`config.mk`:
```
export PLATFORM = ihp-sg13g2
export DESIGN_NAME = load_align_unit
export DESIGN_NICKNAME = d
export VERILOG_FILES = /design/src/rtl/load_align_unit.sv
export SDC_FILE = /design/constraint.sdc
export NUM_CORES = 1
export LEC_CHECK = 0
export BUFFER_PORTS_ARGS = -buffer_cell sg13g2_buf_2
export CAP_MARGIN = 20
export CORE_MARGIN = 35
export CORE_UTILIZATION = 40
export CTS_CLUSTER_DIAMETER = 50
export DETAILED_ROUTE_END_ITERATION = 10
export SKIP_CTS_REPAIR_TIMING = 1
export SLEW_MARGIN = 5
export SYNTH_ARGS = -nofsm -noshare
export SYNTH_HDL_FRONTEND = slang
export SYNTH_SLANG_ARGS = --single-unit
```
`constraint.sdc`:
```
create_clock -name clk -period 2.55 [get_ports clk]
set_clock_uncertainty 0.15 [all_clocks]
set_input_delay 0.6375 -clock clk [delete_from_list [all_inputs] [get_ports clk]]
set_output_delay 0.6375 -clock clk [all_outputs]
set_load 0.02 [all_outputs]
```
`src/rtl/load_align_unit.sv`:
```
`default_nettype none
// ============================================================================
//  Module      : load_align_unit
//  Description : Multicycle load path. Issues one or two word reads to data
//                memory, extracts the addressed byte/half/word at any byte
//                offset, sign- or zero-extends it and returns it over a
//                valid/ready handshake with an error flag.
//  Revision    : 1.0 - initial release
// ============================================================================
module load_align_unit #(
   parameter int DATA_W          = 32,
   parameter int ADDR_W          = 32,
   parameter int MEM_LAT         = 1,
   parameter int ALLOW_UNALIGNED = 1
) (
   input  logic              clk,
   input  logic              reset_n,
   input  logic              req_valid,
   output logic              req_ready,
   input  logic [ADDR_W-1:0] req_addr,
   input  logic [1:0]        req_size,
   input  logic              req_signed,
   output logic              mem_rd,
   output logic [ADDR_W-1:0] mem_addr,
   input  logic [DATA_W-1:0] mem_rdata,
   output logic              rsp_valid,
   input  logic              rsp_ready,
   output logic [DATA_W-1:0] rsp_data,
   output logic              rsp_err
);

   // Counter holds MEM_LAT-1, so clog2(MEM_LAT) bits suffice (min 1 bit).
   localparam int              CNT_W    = (MEM_LAT > 1) ? $clog2(MEM_LAT) : 1;
   localparam logic [CNT_W-1:0] CNT_LOAD = CNT_W'(MEM_LAT - 1);

   typedef enum logic [2:0] {
      S_IDLE  = 3'd0,
      S_RD0   = 3'd1,
      S_WAIT0 = 3'd2,
      S_RD1   = 3'd3,
      S_WAIT1 = 3'd4,
      S_RESP  = 3'd5
   } state_t;

   state_t              state_q,    state_d;
   logic [1:0]          off_q,      off_d;
   logic [1:0]          size_q,     size_d;
   logic                signed_q,   signed_d;
   logic [CNT_W-1:0]    cnt_q,      cnt_d;
   logic [DATA_W-1:0]   lo_q,       lo_d;
   logic [ADDR_W-1:0]   mem_addr_q, mem_addr_d;
   logic [DATA_W-1:0]   rsp_data_q, rsp_data_d;
   logic                rsp_err_q,  rsp_err_d;

   logic                req_illegal;
   logic                crossing;

   // Shift the {high,low} word pair right by the byte offset, keep the access
   // width and extend from its top bit when signed.
   function automatic logic [DATA_W-1:0] extract(input logic [2*DATA_W-1:0] pair,
                                                 input logic [1:0] off,
                                                 input logic [1:0] size,
                                                 input logic       sgn);
      logic [DATA_W-1:0] shifted;
      logic [DATA_W-1:0] res;
      shifted = DATA_W'(pair >> {off, 3'b000});
      case (size)
         2'd1:    res = {{(DATA_W-8){sgn & shifted[7]}}, shifted[7:0]};
         2'd2:    res = {{(DATA_W-16){sgn & shifted[15]}}, shifted[15:0]};
         default: res = shifted;
      endcase
      return res;
   endfunction

   // Request legality: size 0 is never legal; misaligned accesses are only
   // legal when the unit is allowed to merge two reads.
   always_comb begin
      req_illegal = 1'b0;
      if (req_size == 2'd0) begin
         req_illegal = 1'b1;
      end else if (ALLOW_UNALIGNED == 0) begin
         if ((req_size == 2'd2) && req_addr[0])
            req_illegal = 1'b1;
         if ((req_size == 2'd3) && (req_addr[1:0] != 2'b00))
            req_illegal = 1'b1;
      end
   end

   // A latched access crosses into the next word for half@3 and word@1..3.
   always_comb begin
      crossing = 1'b0;
      if ((size_q == 2'd2) && (off_q == 2'd3))
         crossing = 1'b1;
      if ((size_q == 2'd3) && (off_q != 2'd0))
         crossing = 1'b1;
   end

   // Next-state logic: accept, issue reads, capture data, present response.
   always_comb begin
      state_d    = state_q;
      off_d      = off_q;
      size_d     = size_q;
      signed_d   = signed_q;
      cnt_d      = cnt_q;
      lo_d       = lo_q;
      mem_addr_d = mem_addr_q;
      rsp_data_d = rsp_data_q;
      rsp_err_d  = rsp_err_q;
      case (state_q)
         S_IDLE: begin
            if (req_valid) begin
               off_d    = req_addr[1:0];
               size_d   = req_size;
               signed_d = req_signed;
               if (req_illegal) begin
                  rsp_err_d  = 1'b1;
                  rsp_data_d = '0;
                  state_d    = S_RESP;
               end else begin
                  rsp_err_d  = 1'b0;
                  mem_addr_d = {req_addr[ADDR_W-1:2], 2'b00};
                  state_d    = S_RD0;
               end
            end
         end
         S_RD0: begin
            cnt_d   = CNT_LOAD;
            state_d = S_WAIT0;
         end
         S_WAIT0: begin
            if (cnt_q == '0) begin
               lo_d = mem_rdata;
               if (crossing) begin
                  // Next word address is prepared here so it is on the bus in RD1.
                  mem_addr_d = mem_addr_q + ADDR_W'(4);
                  state_d    = S_RD1;
               end else begin
                  rsp_data_d = extract({{DATA_W{1'b0}}, mem_rdata}, off_q, size_q, signed_q);
                  state_d    = S_RESP;
               end
            end else begin
               cnt_d = cnt_q - CNT_W'(1);
            end
         end
         S_RD1: begin
            cnt_d   = CNT_LOAD;
            state_d = S_WAIT1;
         end
         S_WAIT1: begin
            if (cnt_q == '0) begin
               rsp_data_d = extract({mem_rdata, lo_q}, off_q, size_q, signed_q);
               state_d    = S_RESP;
            end else begin
               cnt_d = cnt_q - CNT_W'(1);
            end
         end
         S_RESP: begin
            if (rsp_ready)
               state_d = S_IDLE;
         end
         default: state_d = S_IDLE;
      endcase
   end

   // State and datapath registers; reset discards any read in flight.
   always_ff @(posedge clk or negedge reset_n) begin
      if (!reset_n) begin
         state_q    <= S_IDLE;
         off_q      <= '0;
         size_q     <= '0;
         signed_q   <= 1'b0;
         cnt_q      <= '0;
         lo_q       <= '0;
         mem_addr_q <= '0;
         rsp_data_q <= '0;
         rsp_err_q  <= 1'b0;
      end else begin
         state_q    <= state_d;
         off_q      <= off_d;
         size_q     <= size_d;
         signed_q   <= signed_d;
         cnt_q      <= cnt_d;
         lo_q       <= lo_d;
         mem_addr_q <= mem_addr_d;
         rsp_data_q <= rsp_data_d;
         rsp_err_q  <= rsp_err_d;
      end
   end

   assign req_ready = (state_q == S_IDLE);
   assign rsp_valid = (state_q == S_RESP);
   assign mem_rd    = (state_q == S_RD0) || (state_q == S_RD1);
   assign mem_addr  = mem_addr_q;
   assign rsp_data  = rsp_data_q;
   assign rsp_err   = rsp_err_q;

endmodule
`default_nettype wire

```
== After elaboration in Yosys (flattened, before gate mapping) ==
Index checks and enable logic that the tools add are counted.

* Register bits after elaboration: 106
* Logic and storage cells: 77
* Input bits: 71
* Output and inout bits: 68

* Equal/unequal tests: 17
* Mux-type cells: 26
* Shifts and indexed selects: 2
* Add/subtract/negate cells: 2
* Reduce and logical (&&, ||, !) cells: 16
* Bitwise gates (word level): 5

{| class="wikitable"
|+ Operators by type and width
! operator !! count
|-
| two-way mux 32 bit || 9
|-
| case mux 32 bit (2 select lines) || 3
|-
| case mux 32 bit (3 select lines) || 1
|-
| >> shifter 64 x 5 -> 32 bit || 1
|-
| adder 32 x 3 -> 32 bit (second input constant) || 1
|-
| >> shifter 32 x 5 -> 32 bit || 1
|-
| two-way mux 3 bit || 6
|-
| case mux 3 bit (6 select lines) || 1
|-
| inequality test 2 bit (second input constant) || 6
|-
| equality test 2 bit (second input constant) || 3
|-
| equality test 3 x 2 -> 1 bit (second input constant) || 2
|-
| equality test 3 bit (second input constant) || 2
|-
| AND reduction 6 bit || 1
|-
| nonzero test 2 bit || 3
|-
| two-way mux 1 bit || 5
|-
| AND reduction 5 bit || 1
|-
| AND 1 bit || 4
|-
| inequality test 2 x 1 -> 1 bit (second input constant) || 2
|-
| AND reduction 2 bit || 2
|-
| AND reduction 4 bit || 1
|-
| OR reduction 2 bit || 2
|-
| equality test 3 x 1 -> 1 bit (second input constant) || 1
|-
| logical NOT 3 bit || 1
|-
| nonzero test 3 bit || 1
|-
| 7 further kinds || 8
|}

== Longest topological paths before layout ==
Gate-level depths: netlist (run 1).

* Word-level depth: 7
* Mapped depth: 10

== Worst setup path after synthesis (run 1) ==
Ideal clock, no wire load.

* Path kind: input to register
* Start point: input mem_rdata[7]
* End point: register rsp_data_q[16] (netlist: rsp_data[16])
* Setup slack: 0.874 ns
* Arrival: 1.394 ns
* Data required time: 2.268 ns
* Stages on the path: 7
* Buffers on the path: 0
* Path through: mux2_1 -> nand3b_1 -> o21ai_1 -> a221oi_1 -> nor2_1 -> nor3_2 -> a22oi_1

* Cells in the longest elaborated chain, start to end: 6

{| class="wikitable"
|+ Ends and longest elaborated chain
! item !! line !! RTL
|-
| start: declaration || 25 || <nowiki>input logic [DATA_W-1:0] mem_rdata,</nowiki>
|-
| >> shifter 32 x 5 -> 32 bit || 66 || <nowiki>shifted = DATA_W'(pair >> {off, 3'b000});</nowiki>
|-
| AND 1 bit (on tied branches) || 69, 68 ||
|-
| case mux 32 bit (2 select lines) || 67 || <nowiki>case (size)</nowiki>
|-
| two-way mux 32 bit || 133 || <nowiki>if (crossing) begin</nowiki>
|-
| two-way mux 32 bit || 131 || <nowiki>if (cnt_q == '0) begin</nowiki>
|-
| case mux 32 bit (3 select lines) * || 109 || <nowiki>case (state_q)</nowiki>
|-
| end signal: assignment || 185 || <nowiki>rsp_data_q <= rsp_data_d;</nowiki>
|-
| end: declaration || 52 || <nowiki>logic [DATA_W-1:0] rsp_data_q, rsp_data_d;</nowiki>
|}

Every way passes the cells marked *; elsewhere a longest branch is shown, timed or not. The select of a mux whose other input is x is not followed.
A chain may end at the register's enable or synchronous reset.

== Worst setup path in the final report (run 1) ==
* Start point: register state_q[2]
* End point: register mem_addr_q[4] (netlist: mem_addr[4])

* Cells in the longest elaborated chain, start to end: 3

{| class="wikitable"
|+ Ends and longest elaborated chain
! item !! line !! RTL
|-
| start: declaration || 45 || <nowiki>state_t state_q, state_d;</nowiki>
|-
| start signal: assignment || 178 || <nowiki>state_q <= state_d;</nowiki>
|-
| equality test 3 x 2 -> 1 bit / logical NOT 3 bit (equally long branches) || 109 ||
|-
| inequality test 2 bit (no source line) / nonzero test 2 bit (equally long branches) || - ||
|-
| AND reduction 5 bit (no source line) || - ||
|-
| end signal: assignment || 184 || <nowiki>mem_addr_q <= mem_addr_d;</nowiki>
|-
| end: declaration || 51 || <nowiki>logic [ADDR_W-1:0] mem_addr_q, mem_addr_d;</nowiki>
|}

Parallel ways exist; a longest one is shown, timed or not.

==> flow_summary_export.csv, run 1 <==
group,metric,value,unit
finish,sequential_cell_area,5050,sq um
finish,layout.cells.most_common_list,"sg13g2_buf_2 (144), sg13g2_dfrbpq_1 (103), sg13g2_mux2_1 (102)",
die,io_pins,139,
worst_setup_path,worst_setup_path_endpoint,"mem_addr[4]",
sta,final.setup.worst_slack,0.606,ns
worst_setup_path,crit_path_end_kind,"flip-flop",
detailed_routing,via_per_inst,6.44,
sta,timing.final.setup_violations,0,
clock_network,path_clk_slew,0.03,ns
clock_network,cts_tree,"done",
sta,rsz_0062_raised_after_global_routing,"false",
clock_network,htree_levels,4,
outcome,violations_in_the_final_reports,"fanout limit",
clock_network,clk_path_buf_depth,2,
detailed_routing,detailroute.via_count,5716,
grt,grt_usage,0.0654,
worst_setup_path,worst_setup_path_category,"reg2reg",
sta,worst_slew_margin_rel,0.848,
yosys,synth.distinct_cells,30,
die,placementRows,43,
worst_setup_path,critPathRequiredTime,2.58,ns
clock_network,cts-buffers-inserted,17,
finish,fraction_of_final_layout_cells_sized_beyond_drive_strength_1,0.187,
finish,num-fill-cells,1632,
finish,most_common_cell_after_layout_fill_and_taps_aside,"sg13g2_buf_2",
run,maxCapViolations,0,
yosys,netlist_instances,693,
clock_network,clock_latency,0.30,ns
grt,via_count_of_the_first_global_routing_pass,5896,
detailed_routing,ant_nets_after_route,0,
placed_design,gp_routability_congestion,0.558,
sta,layout_min_cycle_time,1.94,ns
power,p_leak,931,nW
sta,share_of_the_cycle_needed_by_the_critical_path_after_routing,0.762,
grt,grt_antenna_before_repair,0,
worst_setup_path,worstPathArrival,1.97,ns
finish,area_taken_by_multi_input_logic_gates,5530,sq um
yosys,synth.ff_latch_count,103,
die,die_height,238,um
placed_design,dpl.cell_count,861,
worst_hold_path,min-delay-path-class,"reg2reg",
grt,maximum_number_of_pins_on_one_net_before_global_route_repair,17,
worst_setup_path,r2r_setup_slack,0.61,ns
worst_setup_path,worst_setup_path_start_kind,"flip-flop",
sta,setup-tns-final,0,ns
grt,grt-ovfl-total,0,
sta,achievable-frequency,0.514,GHz
grt,grt_pass1_wl,42300,um
worst_setup_path,worstReg2RegStart,"state_q[2]",
yosys,synthesis.area,11300,sq um
finish,finished_layout_cells,887,
placed_design,place_ws,0.560,ns
sta,hold-worst-slack,0.133,ns
worst_setup_path,worstPathMaxFanout,8,
sta,hold_viol_final,0,
power,worst_ir_drop_vdd,11700,uV
placed_design,dp_hpwl,23400,um
power,total_power_per_unit_cell_area,619,nW/um^2
die,die-area,56700,sq um
sta,max_fanout_violation_count,1,
yosys,syn-mean-instance-area,16.3,sq um
clock_network,cts_root_buffer,"sg13g2_buf_8",
outcome,outcome,"finished with violations",
die,core_area,27200,sq um
placed_design,port-buffer-count,136,
detailed_routing,drt_first_pass_iters,4,
finish,nets,951,
sta,finalMaxSlewViolations,0,
power,total_power,8.35,mW
die,start_util,0.415,
sta,tightest_slew,0.381,ns
detailed_routing,drt-total-wl,28500,um
worst_setup_path,worst-r2r-cell-count,9,
yosys,yosysWarnings,1,
yosys,synth-seq-area-share,0.447,
worst_setup_path,crit_path_start,"state_q[2]",
finish,syn2layout_area_growth,19.5,%
clock_network,cts_num_sinks,103,
worst_setup_path,r2r-end,"mem_addr[4]",
detailed_routing,detail_route.iter0.violations,267,
finish,antenna_cells,0,
detailed_routing,detail_route.drc_violations,0,
detailed_routing,wl_cell,32.1,um
die,chipWidth,238,um
die,num_tap_cells,0,
## cells by family (layout without fill, tap and decap cells)
kind of cell | count (synthesis) | after routing | synth area share
AO/OA/AOI/OAI | 223 | 223 | 0.195
buffers and inverters | 97 | 290 | 0.0632
flip-flops | 103 | 103 | 0.447
multiplexers | 102 | 102 | 0.164
other | 1 | 2 | 0.000643
AND/OR/NAND/NOR | 167 | 167 | 0.130
## stage by stage
step,utilization,instance area [sq um]
2_1_floorplan,-,11300
3_3_place_gp,0.466,12700
3_5_place_dp,0.466,12700
4_1_cts,0.496,13500
5_1_grt,0.496,13500
6_report,0.496,13500
## how the worst min path moves through the flow
stage                       from  cells after the start           end  slack (ns)
global placement    rsp_data[14]                      2  rsp_data[14]        0.12
floorplan                lo_q[1]                      1       lo_q[1]        0.15
global route         rsp_data[9]                      2   rsp_data[9]        0.15
finish               rsp_data[0]                      2   rsp_data[0]        0.13
detailed placement   rsp_data[0]                      2   rsp_data[0]        0.13
CTS                 rsp_data[14]                      2  rsp_data[14]        0.14
## final cells by class
class	instances	share of cell area
Tie cell	2	0.00108
Timing Repair Buffer	228	0.142
Sequential cell	103	0.374
Clock inverter	9	0.00363
Clock buffer	17	0.0555
Multi-Input combinational cell	492	0.409
Inverter	36	0.0145
## power by group
part | switching (mW) | total (mW) | internal (mW)
logic | 1.81 | 3.28 | 1.47
registers | 0.396 | 3.64 | 3.24
clock network | 0.479 | 1.43 | 0.951
## registers in the layout (all words and copies together) (netlist names)
signal and count:
state_q 3, mem_addr 30, signed_q 1, lo_q 32, off_q 2, rsp_err 1
size_q 2, rsp_data 32
## worst max-delay path: stages (launching register included)
cell             delay [ns]
sg13g2_dfrbpq_1        0.23
sg13g2_nor2_1          0.25
sg13g2_nand2_2         0.23
sg13g2_buf_1           0.22
sg13g2_buf_1           0.18
sg13g2_buf_1           0.16
sg13g2_buf_1           0.16
sg13g2_a21o_1          0.13
sg13g2_a21oi_1         0.07
sg13g2_a21oi_1         0.04
## cell usage after synthesis (all sizes together)
cell type	count	share of area
dfrbpq	103	0.45
and4	1	0.0013
nand3	23	0.018
or3	1	0.0011
inv	36	0.017
or2	3	0.0024
tielo	1	0.00064
nor3	10	0.0093
nand2	46	0.030
a21oi	68	0.055
a221oi	8	0.010
nor2	29	0.019
a22oi	53	0.051
a21o	12	0.013
nand3b	2	0.0022
o21ai	82	0.066
buf	61	0.046
nand4	8	0.0077
mux2	102	0.16
nor2b	7	0.0056
nor4	1	0.0019
and3	7	0.0079
and2	21	0.017
nand2b	8	0.0064
## per-layer routing
layer	wire length [um]	part of all wire	vias up	global-route usage
Metal1	-	-	2943	-
Metal2	13900	0.49	2657	0.149
Metal3	13900	0.49	116	0.115
Metal4	618	0.022	0	0
Metal5	0	0	-	0
(Power assumes the default switching activity.)
==> run 2: changes to the inputs <==
clock period = 1.56 ns   (was 2.55 ns; I/O delays follow)
==> run 2 against run 1 <==
  * The flow still finishes with violations (fanout limit)
  * Largest power group is now combinational cells
  * Largest cell class unchanged
  * Critical path depth decreased by 4
  * Sequential power increased by 61%
  * Register-to-register slack got worse by 0.53 ns
  * Combinational power increased by 90%
  * Sequential share of layout area decreased by 3.0 points
==> flow_summary_export.csv, run 2 (synthesized netlist as in run 1, its figures left out) <==
group,metric,value,unit
clock_network,path_clk_slew,0.03,ns
grt,grt_antenna_before_repair,0,
power,worst_ir_drop_vdd,14700,uV
power,total_power,14.5,mW
clock_network,cts_tree,"done",
power,total_power_per_unit_cell_area,988,nW/um^2
sta,finalMaxSlewViolations,0,
sta,share_of_the_cycle_needed_by_the_critical_path_after_routing,0.961,
worst_setup_path,cp_slowest_stage_delay,0.22,ns
detailed_routing,detail_route.iter0.violations,285,
finish,antenna_cells,0,
sta,timing.final.setup_violations,0,
placed_design,gp_routability_congestion,0.557,
worst_setup_path,timing.critical_path.slowest_stage_cell,"sg13g2_dfrbpq_2",
worst_setup_path,worst_setup_path_start_kind,"flip-flop",
sta,hold-worst-slack,0.117,ns
sta,final.setup.worst_slack,0.0612,ns
finish,fraction_of_final_layout_cells_sized_beyond_drive_strength_1,0.238,
finish,final_design_area_no_fill,14700,sq um
sta,setup-tns-final,0,ns
run,maxCapViolations,0,
worst_setup_path,worst_setup_path_category,"reg2out",
outcome,violations_in_the_final_reports,"fanout limit",
die,die_height,238,um
worst_setup_path,r2r_setup_slack,0.08,ns
detailed_routing,detail_route.drc_violations,0,
detailed_routing,via_per_inst,6.12,
sta,max_fanout_violation_count,1,
worst_setup_path,critPathRequiredTime,1.02,ns
sta,rsz_0062_raised_after_global_routing,"true",
detailed_routing,wl_cell,29.8,um
detailed_routing,detailroute.via_count,6031,
grt,grt-ovfl-total,0,
clock_network,cts_num_sinks,103,
worst_setup_path,crit_top_cell,"sg13g2_buf_8",
worst_setup_path,worstPathArrival,0.96,ns
finish,layout.cells.most_common_list,"sg13g2_buf_2 (171), sg13g2_buf_1 (129), sg13g2_mux2_1 (102)",
grt,maximum_number_of_pins_on_one_net_before_global_route_repair,17,
die,die-area,56700,sq um
detailed_routing,ant_nets_after_route,0,
worst_setup_path,critPathBufInv,3,
worst_setup_path,crit_path_end_kind,"output port",
finish,nets,1044,
worst_hold_path,min-delay-path-class,"in2reg",
die,placementRows,43,
finish,syn2layout_area_growth,30.0,%
clock_network,cts_root_buffer,"sg13g2_buf_8",
placed_design,port-buffer-count,136,
outcome,outcome,"finished with violations",
detailed_routing,drt-total-wl,29400,um
power,p_leak,881,nW
clock_network,htree_levels,4,
die,core_area,27200,sq um
placed_design,placedInstanceArea,13500,sq um
sta,tightest_slew,0.326,ns
worst_setup_path,crit_family,"buffers and inverters",
sta,achievable-frequency,0.667,GHz
placed_design,place_ws,-0.0566,ns
die,num_tap_cells,0,
finish,num-fill-cells,1547,
clock_network,clock_latency,0.30,ns
grt,grt_usage,0.0666,
detailed_routing,drt_first_pass_iters,4,
placed_design,dp_hpwl,23900,um
die,chipWidth,238,um
grt,grt_pass1_wl,43500,um
worst_setup_path,worstPathMaxFanout,7,
clock_network,clk_path_buf_depth,2,
die,start_util,0.415,
grt,via_count_of_the_first_global_routing_pass,6237,
die,io_pins,139,
clock_network,cts-buffers-inserted,17,
worst_setup_path,crit_chain,"buf_8 -> buf_8 -> nand2b_1 -> nor2_1 -> buf_2",
sta,hold_viol_final,0,
sta,worst_slew_margin_rel,0.870,
sta,layout_min_cycle_time,1.50,ns
finish,most_common_cell_after_layout_fill_and_taps_aside,"sg13g2_buf_2",
run 2: path summary, 6_finish.rpt:
path | start | to | cells past startpoint
setup / recovery | state_q[1] | rsp_valid | 5
max in group asynchronous | reset_n | size_q[1] | 3
hold reg to reg | rsp_data[5] | rsp_data[5] | 2
setup reg to reg | mem_addr[7] | mem_addr[31] | 8
min in group asynchronous | reset_n | lo_q[13] | 2
hold / removal | req_addr[2] | mem_addr[2] | 3
run 2: cell type report:
class,count,area [sq um],share of cell area
multi-input combinational,492,5560,0.379
timing repair buffer,321,3010,0.205
clock inverter,9,49.0,0.00334
inverter,36,196,0.0133
tie,2,14.5,0.000989
sequential,103,5050,0.344
clock buffer,23,793,0.0540
run 2: report_power, final:
group / switching (mW) / total [mW] / internal, mW
logic: 3.19 / 6.22 / 3.03
clock network: 0.812 / 2.41 / 1.60
registers: 0.564 / 5.87 / 5.31
run 2: metal layers:
layer	routed length, um	track usage	up-vias	share of wire
Metal5	49	0	-	0.0017
Metal4	497	0	2	0.017
Metal2	15200	0.158	2793	0.52
Metal1	-	-	3139	-
Metal3	13600	0.113	97	0.46
run 2: tightest hold or removal path, delay by kind of cell:
family / cells / cell delay, ns
simple gates: 2 / 0.08
buf+inv: 1 / 0.06
run 2: metrics by stage:
| stage | cells | utilization |
|---|---|---|
| 2_1_floorplan | 694 | - |
| 3_3_place_gp | 932 | 0.497 |
| 3_5_place_dp | 932 | 0.497 |
| 4_1_cts | 964 | 0.528 |
| 5_1_grt | 986 | 0.539 |
| 6_report | 986 | 0.539 |
==> run 3: changes to the inputs <==
SKIP_LAST_GASP = 1   (was not set)
clock period = 1.9 ns   (was 1.56 ns; I/O delays follow)
==> run 3 against run 2 <==
  * The run still ends with fanout limit unresolved
  * Final area fell by 6.3%
  * Count of clock-buffer cells in the layout is 6 lower
  * Die area did not move
  * Routed wire length down 2.3%
  * Sequential share of layout area up 2.2 points
  * Flip-flop and latch count unchanged
  * Hold slack better by 0.014 ns
  * Power down 22%
  * Critical endpoint is now rsp_data[13]
  * Largest power group is now registers
  * Highest routed layer is now Metal4
==> flow_summary_export.csv, run 3 (synthesized netlist as in run 1, its figures left out) <==
group,metric,value,unit
outcome,outcome,"finished with violations",
outcome,violations_in_the_final_reports,"fanout limit",
grt,grt_pass1_wl,42600,um
worst_setup_path,worst_setup_path_start_kind,"flip-flop",
die,placementRows,43,
detailed_routing,routed-wl-metal4,905,um
detailed_routing,highest-signal-layer,"Metal4",
worst_setup_path,worst_setup_path_endpoint,"rsp_data[13]",
die,die-area,56700,sq um
finish,finished_layout_cells,911,
die,num_tap_cells,0,
detailed_routing,metal2_wire_length,14000,um
detailed_routing,detail_route.iter0.violations,287,
worst_setup_path,worstPathMaxFanout,8,
sta,max_fanout_violation_count,1,
clock_network,clock_latency,0.31,ns
finish,final_standard_cell_utilization_of_the_core,0.505,
finish,final_design_area_no_fill,13800,sq um
power,total_power_per_unit_cell_area,826,nW/um^2
sta,hold_viol_final,0,
finish,nets,975,
grt,maximum_number_of_pins_on_one_net_before_global_route_repair,17,
detailed_routing,wl_cell,31.5,um
worst_setup_path,timing.critical_path.slowest_stage_cell,"sg13g2_dfrbpq_1",
placed_design,place_ws,0.111,ns
sta,finalMaxSlewViolations,0,
sta,share_of_the_cycle_needed_by_the_critical_path_after_routing,0.910,
sta,achievable-frequency,0.578,GHz
die,chipWidth,238,um
finish,antenna_cells,0,
die,start_util,0.415,
sta,tightest_slew,0.359,ns
worst_setup_path,crit_path_end_kind,"flip-flop",
worst_setup_path,crit_chain,"buf_2 -> buf_1 -> buf_2 -> and2_1 -> a21oi_1 -> o21ai_1 -> inv_1 -> o21ai_1 -> a22oi_1 -> o21ai_1",
sta,timing.final.setup_violations,0,
worst_setup_path,worst-r2r-cell-count,10,
clock_network,cts_root_buffer,"sg13g2_buf_8",
detailed_routing,wl_metal3,13800,um
clock_network,path_clk_slew,0.03,ns
die,core_area,27200,sq um
sta,worst_slew_margin_rel,0.857,
worst_setup_path,crit_top_cell,"sg13g2_o21ai_1",
grt,grt_usage,0.0662,
worst_hold_path,min-delay-path-class,"reg2reg",
die,io_pins,139,
sta,final.setup.worst_slack,0.171,ns
run,maxCapViolations,0,
detailed_routing,drt-total-wl,28700,um
detailed_routing,detailroute.via_count,5753,
finish,most_common_cell_after_layout_fill_and_taps_aside,"sg13g2_buf_2",
worst_setup_path,worstReg2RegStart,"off_q[0]",
worst_setup_path,worstPathArrival,1.75,ns
placed_design,dpl.cell_count,883,
worst_setup_path,worst_setup_path_category,"reg2reg",
power,worst_ir_drop_vdd,9860,uV
grt,via_count_of_the_first_global_routing_pass,6075,
clock_network,cts-buffers-inserted,17,
worst_setup_path,r2r-end,"rsp_data[13]",
detailed_routing,detail_route.drc_violations,0,
clock_network,cts_tree,"done",
detailed_routing,drt_first_pass_iters,4,
sta,setup-tns-final,0,ns
sta,hold-worst-slack,0.131,ns
finish,fraction_of_final_layout_cells_sized_beyond_drive_strength_1,0.195,
detailed_routing,via_per_inst,6.32,
clock_network,htree_levels,4,
grt,grt-ovfl-total,0,
finish,syn2layout_area_growth,21.8,%
placed_design,placedInstanceArea,12900,sq um
worst_setup_path,critPathRequiredTime,1.92,ns
die,die_height,238,um
sta,layout_min_cycle_time,1.73,ns
worst_setup_path,crit_path_start,"off_q[0]",
worst_setup_path,cp_slowest_stage_delay,0.28,ns
placed_design,dp_hpwl,23700,um
clock_network,clk_path_buf_depth,2,
grt,grt_antenna_before_repair,0,
placed_design,port-buffer-count,136,
placed_design,gp_routability_congestion,0.559,
clock_network,cts_num_sinks,103,
detailed_routing,ant_nets_after_route,0,
power,p_leak,923,nW
sta,rsz_0062_raised_after_global_routing,"false",
power,total_power,11.4,mW
worst_setup_path,r2r_setup_slack,0.17,ns
finish,layout.cells.most_common_list,"sg13g2_buf_2 (149), sg13g2_dfrbpq_1 (103), sg13g2_mux2_1 (102)",
==> run 3: how the worst min path moves through the flow <==
stage,end,startpoint,cells after the start
3_3_place_gp,rsp_data[11],rsp_data[11],2
4_1_cts,rsp_data[14],rsp_data[14],2
3_5_place_dp,rsp_data[12],rsp_data[12],2
6_report,rsp_data[12],rsp_data[12],2
2_1_floorplan,lo_q[1],lo_q[1],1
5_1_grt,rsp_data[14],rsp_data[14],2
==> run 3: cell type report <==
type	instances	area (sq um)
Timing Repair Buffer	252	2180
Fill cell	1591	13500
Tie cell	2	14.5
Inverter	36	196
Multi-Input combinational cell	492	5530
Clock inverter	9	49.0
Clock buffer	17	749
Sequential cell	103	5050
==> run 3: per-layer routing <==
layer	vias up	track usage
Metal5	-	0
Metal4	0	0.000374
Metal3	124	0.116
Metal2	2637	0.151
Metal1	2992	-
==> run 3: critical path: cells and delay by family (launching register included) <==
kind | cells | cell delay (ns)
and+or+nand+nor | 1 | 0.10
DFF | 1 | 0.28
AOI/OAI and AO/OA | 5 | 0.48
buffers and inverters | 4 | 0.58
==> run 3: power by group <==
part	internal, mW	switching (mW)	total [mW]
Combinational	2.11	2.45	4.57
Sequential	4.35	0.535	4.88
Clock	1.28	0.640	1.92
Total	7.74	3.63	11.4
